`src/rtl/lcd_pkg.sv`:
```
// Shared types and HD44780-style command bytes for the LCD sequencer.
// Used by lcd_byte_writer and lcd_sequencer.
package lcd_pkg;

    typedef enum logic [2:0] {
        ST_PWR,
        ST_INIT,
        ST_IDLE,
        ST_CHAR,
        ST_ADDR,
        ST_CLEAR
    } lcd_state_t;

    typedef enum logic [1:0] {
        WR_IDLE,
        WR_SETUP,
        WR_EN,
        WR_WAIT
    } wr_state_t;

    localparam logic [7:0] CMD_FUNC_SET = 8'h38;
    localparam logic [7:0] CMD_DISP_ON  = 8'h0C;
    localparam logic [7:0] CMD_CLEAR    = 8'h01;
    localparam logic [7:0] CMD_ENTRY    = 8'h06;
    localparam logic [7:0] CMD_LINE1    = 8'h80;
    localparam logic [7:0] CMD_LINE2    = 8'hC0;

    localparam logic [1:0] INIT_LAST = 2'd3;

    // Power-on command list, in issue order.
    function automatic logic [7:0] init_cmd(input logic [1:0] idx);
        logic [7:0] w_cmd;
        unique case (idx)
            2'd0:    w_cmd = CMD_FUNC_SET;
            2'd1:    w_cmd = CMD_DISP_ON;
            2'd2:    w_cmd = CMD_CLEAR;
            default: w_cmd = CMD_ENTRY;
        endcase
        return w_cmd;
    endfunction

endpackage

```
`src/rtl/lcd_byte_writer.sv`:
```
// One LCD bus write: setup cycle, EN pulse, then post-write idle.
// Accepts i_start only while not busy; o_done flags the final wait cycle.
module lcd_byte_writer
    import lcd_pkg::*;
#(
    parameter int CLK_WAIT = 4,
    parameter int CMD_WAIT = 8,
    parameter int CLR_WAIT = 16
) (
    input  logic       i_clk,
    input  logic       i_rst_n,
    input  logic       i_start,
    input  logic [7:0] i_data,
    input  logic       i_rs,
    output logic       o_busy,
    output logic       o_done,
    output logic [7:0] o_data,
    output logic       o_rs,
    output logic       o_en
);

    wr_state_t   r_state;
    logic [15:0] r_cnt;
    logic [7:0]  r_data;
    logic        r_rs;
    logic        r_en;
    logic        r_clr;
    logic [15:0] w_wait_last;
    logic [15:0] w_en_last;

    // A clear command needs the long settle time; everything else the short one.
    assign w_wait_last = r_clr ? 16'(CLR_WAIT - 1) : 16'(CMD_WAIT - 1);
    assign w_en_last   = 16'(CLK_WAIT - 1);

    assign o_busy = (r_state != WR_IDLE);
    assign o_done = (r_state == WR_WAIT) && (r_cnt == w_wait_last);
    assign o_data = r_data;
    assign o_rs   = r_rs;
    assign o_en   = r_en;

    // Write sequencer; DATA/RS are held from setup until the next start.
    always_ff @(posedge i_clk or negedge i_rst_n) begin
        if (!i_rst_n) begin
            r_state <= WR_IDLE;
            r_cnt   <= '0;
            r_data  <= 8'h00;
            r_rs    <= 1'b0;
            r_en    <= 1'b0;
            r_clr   <= 1'b0;
        end else begin
            unique case (r_state)
                WR_IDLE: begin
                    if (i_start) begin
                        r_state <= WR_SETUP;
                        r_data  <= i_data;
                        r_rs    <= i_rs;
                        r_clr   <= !i_rs && (i_data == CMD_CLEAR);
                        r_en    <= 1'b0;
                        r_cnt   <= '0;
                    end
                end
                WR_SETUP: begin
                    r_state <= WR_EN;
                    r_en    <= 1'b1;
                    r_cnt   <= '0;
                end
                WR_EN: begin
                    if (r_cnt == w_en_last) begin
                        r_state <= WR_WAIT;
                        r_en    <= 1'b0;
                        r_cnt   <= '0;
                    end else begin
                        r_cnt <= r_cnt + 16'd1;
                    end
                end
                WR_WAIT: begin
                    if (o_done) begin
                        r_state <= WR_IDLE;
                        r_cnt   <= '0;
                    end else begin
                        r_cnt <= r_cnt + 16'd1;
                    end
                end
                default: begin
                    r_state <= WR_IDLE;
                    r_en    <= 1'b0;
                end
            endcase
        end
    end

endmodule

```
`src/rtl/lcd_sequencer.sv`:
```
// Character LCD front end: power-up wait, init commands, char/clear writes.
// Optional LCD_AUTO_WRAP_EN inserts line-address commands at pos 16 and 0.
module lcd_sequencer
    import lcd_pkg::*;
#(
    parameter int PWR_WAIT = 20,
    parameter int CLK_WAIT = 4,
    parameter int CMD_WAIT = 8,
    parameter int CLR_WAIT = 16
) (
    input  logic       clk,
    input  logic       reset,
    input  logic [7:0] char_data,
    input  logic       char_valid,
    output logic       char_ready,
    input  logic       clear_req,
    output logic       init_done,
    output logic [7:0] LCD_DATA,
    output logic       LCD_EN,
    output logic       LCD_RS,
    output logic       LCD_RW,
    output logic       LCD_ON
);

    lcd_state_t  r_state;
    logic [15:0] r_pwr_cnt;
    logic [1:0]  r_idx;
    logic        r_init_done;
    logic [4:0]  r_pos;
    logic        r_clr_pend;
    logic        r_addr_pend;
    logic [7:0]  r_addr_cmd;

    logic        w_busy;
    logic        w_done;
    logic        w_start;
    logic [7:0]  w_byte;
    logic        w_rs;
    logic        w_in_idle;
    logic        w_pwr_go;
    logic        w_init_go;
    logic        w_clr_go;
    logic        w_addr_go;
    logic        w_char_go;

    assign w_in_idle = (r_state == ST_IDLE) && !w_busy;
    assign w_pwr_go  = (r_state == ST_PWR) &&
                       (r_pwr_cnt == 16'(PWR_WAIT - 1));
    assign w_init_go = (r_state == ST_INIT) && !w_busy;
    assign w_clr_go  = w_in_idle && (clear_req || r_clr_pend);
    assign w_addr_go = w_in_idle && !w_clr_go && r_addr_pend;

    // A clear arriving this cycle, or one still queued, blocks the char.
    assign char_ready = w_in_idle && r_init_done && !r_addr_pend &&
                        !r_clr_pend && !clear_req;
    assign w_char_go  = char_valid && char_ready;

    assign init_done = r_init_done;
    assign LCD_RW    = 1'b0;
    assign LCD_ON    = 1'b1;

    // Select the byte to launch; the go terms are mutually exclusive.
    always_comb begin
        w_start = 1'b0;
        w_byte  = 8'h00;
        w_rs    = 1'b0;
        unique case (1'b1)
            w_pwr_go: begin
                w_start = 1'b1;
                w_byte  = CMD_FUNC_SET;
            end
            w_init_go: begin
                w_start = 1'b1;
                w_byte  = init_cmd(r_idx);
            end
            w_clr_go: begin
                w_start = 1'b1;
                w_byte  = CMD_CLEAR;
            end
            w_addr_go: begin
                w_start = 1'b1;
                w_byte  = r_addr_cmd;
            end
            w_char_go: begin
                w_start = 1'b1;
                w_byte  = char_data;
                w_rs    = 1'b1;
            end
            default: begin
                w_start = 1'b0;
            end
        endcase
    end

    // Top-level state machine; the first init command launches on PWR exit.
    always_ff @(posedge clk or negedge reset) begin
        if (!reset) begin
            r_state     <= ST_PWR;
            r_pwr_cnt   <= '0;
            r_idx       <= 2'd0;
            r_init_done <= 1'b0;
            r_pos       <= 5'd0;
            r_clr_pend  <= 1'b0;
            r_addr_pend <= 1'b0;
            r_addr_cmd  <= CMD_LINE2;
        end else begin
            if (clear_req && (r_state != ST_IDLE)) begin
                r_clr_pend <= 1'b1;
            end
            unique case (r_state)
                ST_PWR: begin
                    if (w_pwr_go) begin
                        r_state   <= ST_INIT;
                        r_idx     <= 2'd0;
                        r_pwr_cnt <= '0;
                    end else begin
                        r_pwr_cnt <= r_pwr_cnt + 16'd1;
                    end
                end
                ST_INIT: begin
                    if (w_done) begin
                        if (r_idx == INIT_LAST) begin
                            r_init_done <= 1'b1;
                            r_state     <= ST_IDLE;
                        end else begin
                            r_idx <= r_idx + 2'd1;
                        end
                    end
                end
                ST_IDLE: begin
                    if (w_clr_go) begin
                        r_state     <= ST_CLEAR;
                        r_pos       <= 5'd0;
                        r_clr_pend  <= 1'b0;
                        r_addr_pend <= 1'b0;
                    end else if (w_addr_go) begin
                        r_state     <= ST_ADDR;
                        r_addr_pend <= 1'b0;
                    end else if (w_char_go) begin
                        r_state <= ST_CHAR;
                        r_pos   <= r_pos + 5'd1;
`ifdef LCD_AUTO_WRAP_EN
                        if (r_pos == 5'd15) begin
                            r_addr_pend <= 1'b1;
                            r_addr_cmd  <= CMD_LINE2;
                        end else if (r_pos == 5'd31) begin
                            r_addr_pend <= 1'b1;
                            r_addr_cmd  <= CMD_LINE1;
                        end
`else
                        r_addr_pend <= 1'b0;
`endif
                    end
                end
                ST_CHAR, ST_ADDR, ST_CLEAR: begin
                    if (w_done) begin
                        r_state <= ST_IDLE;
                    end
                end
                default: begin
                    r_state <= ST_PWR;
                end
            endcase
        end
    end

    lcd_byte_writer #(
        .CLK_WAIT (CLK_WAIT),
        .CMD_WAIT (CMD_WAIT),
        .CLR_WAIT (CLR_WAIT)
    ) u_writer (
        .i_clk   (clk),
        .i_rst_n (reset),
        .i_start (w_start),
        .i_data  (w_byte),
        .i_rs    (w_rs),
        .o_busy  (w_busy),
        .o_done  (w_done),
        .o_data  (LCD_DATA),
        .o_rs    (LCD_RS),
        .o_en    (LCD_EN)
    );

endmodule

```
`config.mk`:
```
export PLATFORM = asap7
export DESIGN_NAME = lcd_sequencer
export DESIGN_NICKNAME = d
export VERILOG_FILES = /design/src/rtl/lcd_pkg.sv /design/src/rtl/lcd_byte_writer.sv /design/src/rtl/lcd_sequencer.sv
export SDC_FILE = /design/constraint.sdc
export NUM_CORES = 1
export LEC_CHECK = 0
export BUFFER_PORTS_ARGS = -buffer_cell BUFx2_ASAP7_75t_R
export CORE_MARGIN = 1.5
export CORE_UTILIZATION = 35
export CORNER = TC
export CTS_CLUSTER_DIAMETER = 5
export DETAILED_ROUTE_END_ITERATION = 10
export GPL_TIMING_DRIVEN = 0
export HOLD_SLACK_MARGIN = 2.0
export SYNTH_ARGS = -nofsm -noshare
export SYNTH_HDL_FRONTEND = slang
export SYNTH_SLANG_ARGS = --single-unit
export TNS_END_PERCENT = 100
```
`constraint.sdc`:
```
# times in ps, capacitances in fF
create_clock -name clk -period 650 [get_ports clk]
set_input_delay 130 -clock clk [delete_from_list [all_inputs] [get_ports clk]]
set_output_delay 130 -clock clk [all_outputs]
set_load 2 [all_outputs]
```
=== Word-level counts from Yosys, hierarchy flattened ===
Index checks and enable logic that the tools add are counted.

* Flip-flop bits (word level): 53
* Memory bits (writable): 0
* ROM bits: 0
* Input bits: 12
* Word-level logic and storage cells: 112
* Output and inout bits: 14
* Memories kept: 0
* Bits in latches: 0

* Bitwise gates (word level): 0
* Order comparisons: 0
* Multiplexer cells: 35
* $mul: 0
* Add/sub/neg operators: 3
* Reduce and logical (&&, ||, !) cells: 37
* Shifts and indexed selects: 0
* Divide/modulo/power cells: 0
* Eq/ne operators: 25

{| class="wikitable"
|+ Operator list
! kind !! count
|-
| 16-bit 2-to-1 mux || 4
|-
| 16-bit one-hot mux with 4 select lines || 1
|-
| 8-bit one-hot mux with 5 select lines || 1
|-
| 16-bit by 1-bit adder with 16-bit output, second input constant || 2
|-
| 3-bit 2-to-1 mux || 7
|-
| 6-bit one-hot mux with 3 select lines || 1
|-
| 16-bit equality test || 1
|-
| 16-bit by 2-bit equality test with 1-bit output, second input constant || 1
|-
| 16-bit by 5-bit equality test with 1-bit output, second input constant || 1
|-
| 1-bit logical AND || 14
|-
| 2-bit 2-to-1 mux || 6
|-
| 2-bit by 1-bit != test with 1-bit output, second input constant || 6
|-
| 3-bit one-hot mux with 4 select lines || 1
|-
| 1-bit 2-to-1 mux || 10
|-
| 3-bit AND reduction || 3
|-
| 2-bit equality test, second input constant || 4
|-
| 8-bit by 1-bit equality test with 1-bit output, second input constant || 1
|-
| 2-bit one-hot mux with 4 select lines || 1
|-
| 3-bit by 2-bit equality test with 1-bit output, second input constant || 2
|-
| 3-bit equality test, second input constant || 2
|-
| 1-bit zero test || 6
|-
| 3-bit nonzero test || 2
|-
| 5-bit AND reduction || 1
|-
| 5-bit OR reduction || 1
|-
| 16 further kinds || 21
|}

=== Longest topological paths before layout ===
Gate-level depths: netlist of run 1.

* Depth in word-level cells: 12
* Mapped depth: 8
* Gate-level depth less buffers: 6

=== Modules after synthesis ===
From an unflattened synthesis of run 1, not the netlist that was laid out.

* Cells, all modules: 309
* Area, all modules: 44.440 µm²

{| class="wikitable"
|+ By module, submodules not included
! module !! cells each !! area each (µm²) !! times used !! seq. area each (µm²)
|-
| lcd_byte_writer || 169 || 23.897 || 1 || 10.993
|-
| lcd_sequencer || 140 || 20.543 || 1 || 8.719
|}

=== Worst setup path after synthesis of run 1 ===
OpenSTA, ideal clock, no wires.

* Kind: input port to output port
* Start point: input port clear_req
* End point: output port char_ready
* Buffers on the path: 0
* Stages on the path: 3
* Data arrival time: 207.0 ps
* Data required time: 520.0 ps
* Slack: 313.0 ps
* Cell sequence: INVx1 AND2x2 AND4x1

* Longest elaborated chain between the ends: 2

{| class="wikitable"
|+ RTL lines
! item !! RTL line !! text
|-
| start, declared || lcd_sequencer.sv:16 || <nowiki>input logic clear_req,</nowiki>
|-
| 1-bit zero test || lcd_sequencer.sv:55 || <nowiki>!r_clr_pend && !clear_req;</nowiki>
|-
| 1-bit logical AND || lcd_sequencer.sv:55 ||
|-
| end, declared || lcd_sequencer.sv:15 || <nowiki>output logic char_ready,</nowiki>
|}

No other way between the ends.

=== Worst setup path after layout of run 1 ===
* Start point: register u_writer.r_state[1]
* End point: output port char_ready

* Longest elaborated chain between the ends: 7

{| class="wikitable"
|+ RTL lines
! item !! RTL line !! text
|-
| start, declared || lcd_byte_writer.sv:22 || <nowiki>wr_state_t r_state;</nowiki>
|-
| start signal, assigned || lcd_byte_writer.sv:44 || <nowiki>r_state <= WR_IDLE;</nowiki>
|-
| start signal, assigned || lcd_byte_writer.sv:54 || <nowiki>r_state <= WR_SETUP;</nowiki>
|-
| start signal, assigned || lcd_byte_writer.sv:63 || <nowiki>r_state <= WR_EN;</nowiki>
|-
| 2-bit nonzero test || lcd_byte_writer.sv:35 || <nowiki>assign o_busy = (r_state != WR_IDLE);</nowiki>
|-
| 1-bit zero test || lcd_sequencer.sv:46 || <nowiki>assign w_in_idle = (r_state == ST_IDLE) && !w_busy;</nowiki>
|-
| 1-bit logical AND || lcd_sequencer.sv:46 ||
|-
| 1-bit logical AND (3 in a row) || lcd_sequencer.sv:54 || <nowiki>assign char_ready = w_in_idle && r_init_done && !r_addr_pend &&</nowiki>
|-
| 1-bit logical AND || lcd_sequencer.sv:55 ||
|}

No other way between the ends.

==> results of run 1 <==
[routing by layer]
metal	vias up	track usage	share of wire
M7	-	0	0
M6	0	0	0
M5	0	0.0129	0.018
M4	10	0.0118	0.061
M3	102	0.0890	0.47
M2	1614	0.123	0.45
M1	1091	-	-
[sequential cells by signal, indices dropped and copies added (netlist names)]
signal and flops:
r_state 3, init_done 1, r_pwr_cnt 16, u_writer.r_clr 1, u_writer.r_cnt 16, u_writer.o_data 8
u_writer.r_state 2, u_writer.o_en 1, r_idx 2, u_writer.o_rs 1, r_clr_pend 1
[cell families after synthesis]
kind of cell	after synthesis	share of synthesized area
DFF	52	0.473
AOI/OAI and AO/OA	75	0.197
and+or+nand+nor	97	0.220
xor gates and xnor gates	13	0.0501
other	2	0.00210
buffers and inverters	42	0.0578
[per-stage QoR]
stage	cell area [µm²]	power, µW	setup WS (ps)	util
finish	48.8	115	250	0.427
global route	48.8	120	240	0.427
CTS	48.8	117	249	0.427
detailed placement	47.9	62.7	271	0.419
global placement	47.9	62.7	271	0.419
floorplan	43.9	59.6	313	-
[critical path, cell delays in order, from the launching register on]
cell and delay [ps]:
DFFASRHQNx1 58, BUFx2 31, AND2x2 33, AND3x1 27, AND4x1 37, BUFx2 25
[power by group through the flow]
| stage | clock, µW | combinational [µW] | sequential [µW] |
|---|---|---|---|
| after floorplan | 0 | 2.61 | 57.0 |
| after global placement | 0 | 5.65 | 57.0 |
| after detailed placement | 0 | 5.65 | 57.0 |
| after CTS | 55.8 | 5.66 | 55.1 |
| after global routing | 58.5 | 6.22 | 55.0 |
| final | 54.8 | 5.68 | 55.0 |
[area by class of cell]
class / instances / share of cell area
Sequential cell: 52 / 0.404
Multi-Input combinational cell: 185 / 0.398
Tie cell: 54 / 0.0484
Tap cell: 78 / 0.0466
Timing Repair Buffer: 23 / 0.0343
Inverter: 30 / 0.0269
Buffer: 12 / 0.0224
Clock buffer: 7 / 0.0176
Clock inverter: 1 / 0.00149
[worst max path at each step]
stage / from / end / slack (ps) / cells past startpoint
global placement: clear_req / char_ready / 271 / 5
detailed placement: clear_req / char_ready / 271 / 5
floorplan: clear_req / char_ready / 313 / 3
global route: u_writer.r_state[1] / char_ready / 240 / 5
finish: u_writer.r_state[1] / char_ready / 250 / 5
CTS: u_writer.r_state[1] / char_ready / 249 / 5
[layout by cell type (no fill, tap or decap), types with 3 or more instances in the layout]
cell,count
OA21x2,17
TIEHIx1,53
OAI21x1,16
OR4x1,11
AOI21x1,3
NOR2x1,8
BUFx4,5
BUFx2,30
DFFASRHQNx1,52
AND4x1,12
OR2x2,8
OR3x1,17
AND2x2,11
OA211x2,3
AND3x1,9
XNOR2x2,6
XOR2x2,7
INVx1,30
NAND2x1,15
AO32x1,5
AO21x1,23
==> flow_summary.toml, run 1 <==
[synthesis]
synth_ff_type = "DFFASRHQNx1"
ys_types = 35
synth_top_cell_area_share = 0.473
syn_inst = 281
synth_commonest_cells = "52 x DFFASRHQNx1, 30 x INVx1, 23 x AO21x1"
async_flop_share = 1.00
yosys.cell_count.top_type = "DFFASRHQNx1"
yosysWarningCount = 1
synth_largest_area_cell = "DFFASRHQNx1"
synth_area_um2 = 41.7
synth_area_leaders = "DFFASRHQNx1 47%, AO21x1 4.8%, OAI21x1 4.5%, OA21x2 4.2%, OR3x1 3.6%"
ys_seq_elements = 52
syn_area_per_cell_um2 = 0.148
seq_area_frac_synth = 0.473

[finish]
seq_area_um2 = 19.7
layout-drive-gt1-share = 0.266
antenna_cells = 0
multi_input_area_um2 = 19.4
nNetsFinal = 375
final_cell_count_no_fill = 442
syn_to_final_growth_pct = 17.2
fill_cells = 605

[die]
die_w_um = 13.9
rows = 39
io_pins = 26
core_area_um2 = 114
die_h_um = 13.9
dieArea_um2 = 193
start_util = 0.364

[routing]
m2_length_um = 331
wirelength_um = 737
ant_nets = 0
drc = 0
dr_wl_m4_um = 45
wl_m3_um = 347
dr.pass1.iters = 4
num_vias = 2817
vias_per_cell = 6.37
routedWlPerCell_um = 1.67
drt-initial-drc-count = 77

[worst_setup_path]
endpoint_kind = "output port"
reg2reg_depth = 8
crit_fanout = 8
regToRegSetupSlack_ps = 304
cp-start-kind = "register"
reg2reg_to = "r_pwr_cnt[15]"
arrival_ps = 270
critPathKind = "reg2out"
worstPathRequired_ps = 520
reg2reg_from = "r_state[0]"

[grt]
grt_max_degree = 53
grt_use_total = 0.0482
grt_pass1_vias = 2566
grt_pass1_wl_mm = 1.25
grt-ovfl-total = 0

[timing]
fin_crit_ps = 400
slew_viol_final = 0
final.setup.tns_ps = 0
holdWs_ps = 57.2
slew_headroom = 0.295
hold_viol = 0
min_period_over_period = 0.616
rsz0062_at_grt = "no"
clock_skew_ps = 5.63
worst_pin_slew_ps = 226
setup_violations = 0
fmax_mhz = 2500

[clock_tree]
cts_made_buffers = 5
cts_resized = 0
cts_setup_buffers = 0
htree_levels = 2
clk_path_buf_depth = 2
cts-root-buf = "BUFx4"
cts_tree = "built"
holdBufCountCts = 0
clk_latency_ps = 61
clk_pin_slew_ps = 30
clock-sinks = 52

[power_and_ir_drop]
pwr_density_cell_nw_per_um2 = 2370
p_leak_uw = 0.0399
p_switching_uw = 34.4
peakVddDrop_mv = 1.43
power_switching_share = 0.298
pwr-share-comb = 0.049
power_frac_clock = 0.474
p_int_uw = 81.0
p_seq_frac = 0.477

[min_path]
min_path_type = "reg2reg"
whs_endpoint = "u_writer.o_data[1]"
min_from = "u_writer.o_data[1]"
hold_depth = 1

[placed_design]
dp_cells = 434
hpwlAfterDp_um = 533
routabilityCongestion = 0.507
io_buffers = 23

[outcome]
status = "finished, final reports clean"

[flow_run]
maxCapViolCount = 0
No activity file was read; power rests on OpenSTA's default activity.
==> inputs of run 2 (changes only) <==
- ABC_AREA: unset -> 1
- clock period: 650 -> 340 ps (I/O delays scaled with it)
==> flow_summary.toml, run 2 <==
[routing]
vias_per_cell = 5.93
drt-initial-drc-count = 47
dr_wl_m4_um = 37
routedWlPerCell_um = 1.52
dr.pass1.iters = 2
ant_nets = 0
wirelength_um = 792
num_vias = 3094
m2_length_um = 315
wl_m3_um = 413
drc = 0

[grt]
grt_pass1_vias = 2977
grt_use_total = 0.0483
grt_pass1_wl_mm = 1.37
grt_max_degree = 53
grt-ovfl-total = 0

[timing]
hold_viol = 0
slew_headroom = 0.251
rsz0062_at_grt = "no"
fmax_mhz = 3090
min_period_over_period = 0.951
worst_pin_slew_ps = 240
slew_viol_final = 0
setup_violations = 0
final.setup.tns_ps = 0
clock_skew_ps = 5.51
holdWs_ps = 20.1
fin_crit_ps = 323

[worst_setup_path]
cp-start-kind = "register"
worstPathRequired_ps = 272
critPathKind = "reg2out"
endpoint_kind = "output port"
crit_fanout = 4
worst-path-buf-inv = 1
cpPeakStageDelay_ps = 76
crit_path_top_delay_cell = "DFFASRHQNx1"
arrival_ps = 255
path_cells = "NAND2x2 > NOR2x1 > NAND2x2 > NOR2x1 > BUFx2"
worst_path_dominant_cell_family = "simple AND/OR/NAND/NOR gates"

[power_and_ir_drop]
p_leak_uw = 0.0402
pwr_density_cell_nw_per_um2 = 12200
peakVddDrop_mv = 3.15

[outcome]
status = "finished, final reports clean"

[synthesis]
yosys.cell_count.top_type = "INVx1"
syn_area_per_cell_um2 = 0.139
synth_area_leaders = "DFFASRHQNx1 41%, NAND2x1 9.0%, OAI21x1 7.5%, NOR2x1 6.0%, XOR2x2 5.3%"
synth_largest_area_cell = "DFFASRHQNx1"
synth_area_um2 = 48.4
synth_ff_type = "DFFASRHQNx1"
synth_top_cell_area_share = 0.407
synth_commonest_cells = "58 x INVx1, 52 x DFFASRHQNx1, 50 x NAND2x1"
ys_types = 34
syn_inst = 349
yosysWarningCount = 1
async_flop_share = 1.00
ys_seq_elements = 52
seq_area_frac_synth = 0.407

[die]
die_w_um = 14.8
start_util = 0.356
rows = 43
dieArea_um2 = 218
io_pins = 26
core_area_um2 = 136
die_h_um = 14.8

[finish]
final_common_cell = "INVx1"
antenna_cells = 0
syn_to_final_growth_pct = 16.0
nNetsFinal = 447
final_cell_count_no_fill = 522
layout-drive-gt1-share = 0.218
final_cell_mix = "57 x INVx1, 53 x TIEHIx1, 52 x DFFASRHQNx1, 50 x NAND2x1, 33 x NOR2x1"

[clock_tree]
clk_latency_ps = 61
holdBufCountCts = 0
htree_levels = 2
clk_path_buf_depth = 2
clk_pin_slew_ps = 32
cts_tree = "built"
cts-root-buf = "BUFx4"
clock-sinks = 52
cts_made_buffers = 5

[placed_design]
hpwlAfterDp_um = 612
io_buffers = 23
routabilityCongestion = 0.525
dp_cells = 510

[min_path]
min_path_type = "in2reg"

[flow_run]
maxCapViolCount = 0
-- run 2: per-layer routing --
metal / up-vias / global-route usage / share of wire
M1: 1218 / - / -
M2: 1750 / 0.107 / 0.40
M3: 96 / 0.0999 / 0.52
M4: 30 / 0.0134 / 0.047
M5: 0 / 0.0143 / 0.032
M6: 0 / 0 / 0
M7: - / 0 / 0
-- run 2: kinds of logic (layout without fill, tap and decap cells) --
group	after synthesis	in the layout	synth area share
compound gates	73	73	0.178
buf+inv	65	100	0.0681
xor+xnor	20	20	0.0663
flops	52	52	0.407
simple gates	137	137	0.279
other cells	2	54	0.00181
-- run 2: layout make-up --
cell class / count / area [µm²]
inverter: 59 / 2.61
timing repair buffer: 27 / 2.03
clock buffer: 7 / 0.860
tie: 54 / 2.36
multi-input combinational: 230 / 25.3
fill: 693 / 79.9
tap: 86 / 2.51
sequential: 52 / 19.7
clock inverter: 1 / 0.0729
buffer: 6 / 0.700
-- run 2: worst paths after layout --
| path | startpoint | cells past startpoint | endpoint | slack (ps) |
|---|---|---|---|---|
| max | r_state[2] | 5 | char_ready | 17 |
| min | char_data[6] | 3 | u_writer.o_data[6] | 20 |
| max reg2reg | u_writer.r_cnt[0] | 11 | r_idx[0] | 24 |
| min reg2reg | u_writer.o_data[0] | 1 | u_writer.o_data[0] | 55 |
| max in group asynchronous | reset | 1 | r_pwr_cnt[13] | 240 |
| min in group asynchronous | reset | 1 | u_writer.o_data[6] | 47 |
-- run 2: through the flow --
| stage | setup slack (ps) | power, µW | utilization | instance area (µm²) |
|---|---|---|---|---|
| finish | 16.5 | 688 | 0.413 | 56.2 |
| CTS | 13.0 | 695 | 0.413 | 56.1 |
| global placement | -13.0 | 580 | 0.403 | 54.9 |
| global route | 5.78 | 721 | 0.413 | 56.2 |
| detailed placement | -16.1 | 584 | 0.403 | 54.9 |
| floorplan | 18.6 | 538 | - | 50.7 |
-- run 2: worst register-to-register path: cells and delay by family, from the launching register on --
kind,cells,stage delay [ps]
AND/OR/NAND/NOR,5,113
buffers and inverters,4,76
flip-flops,1,66
AO/OA/AOI/OAI,2,45
-- run 2: what timing repair did --
action                     in CTS  in global routing
gates cloned                    0                  0
pin swaps                       1                  0
setup endpoints to repair      10                  1
setup buffers                   4                  0
resized for setup               0                  1
-- run 2: power by group --
| part | leakage (µW) | switching (µW) | internal (µW) |
|---|---|---|---|
| logic | 0.0309 | 214 | 142 |
| registers | 0.00815 | 35.3 | 191 |
| clock network | 0.00115 | 58.4 | 47.7 |
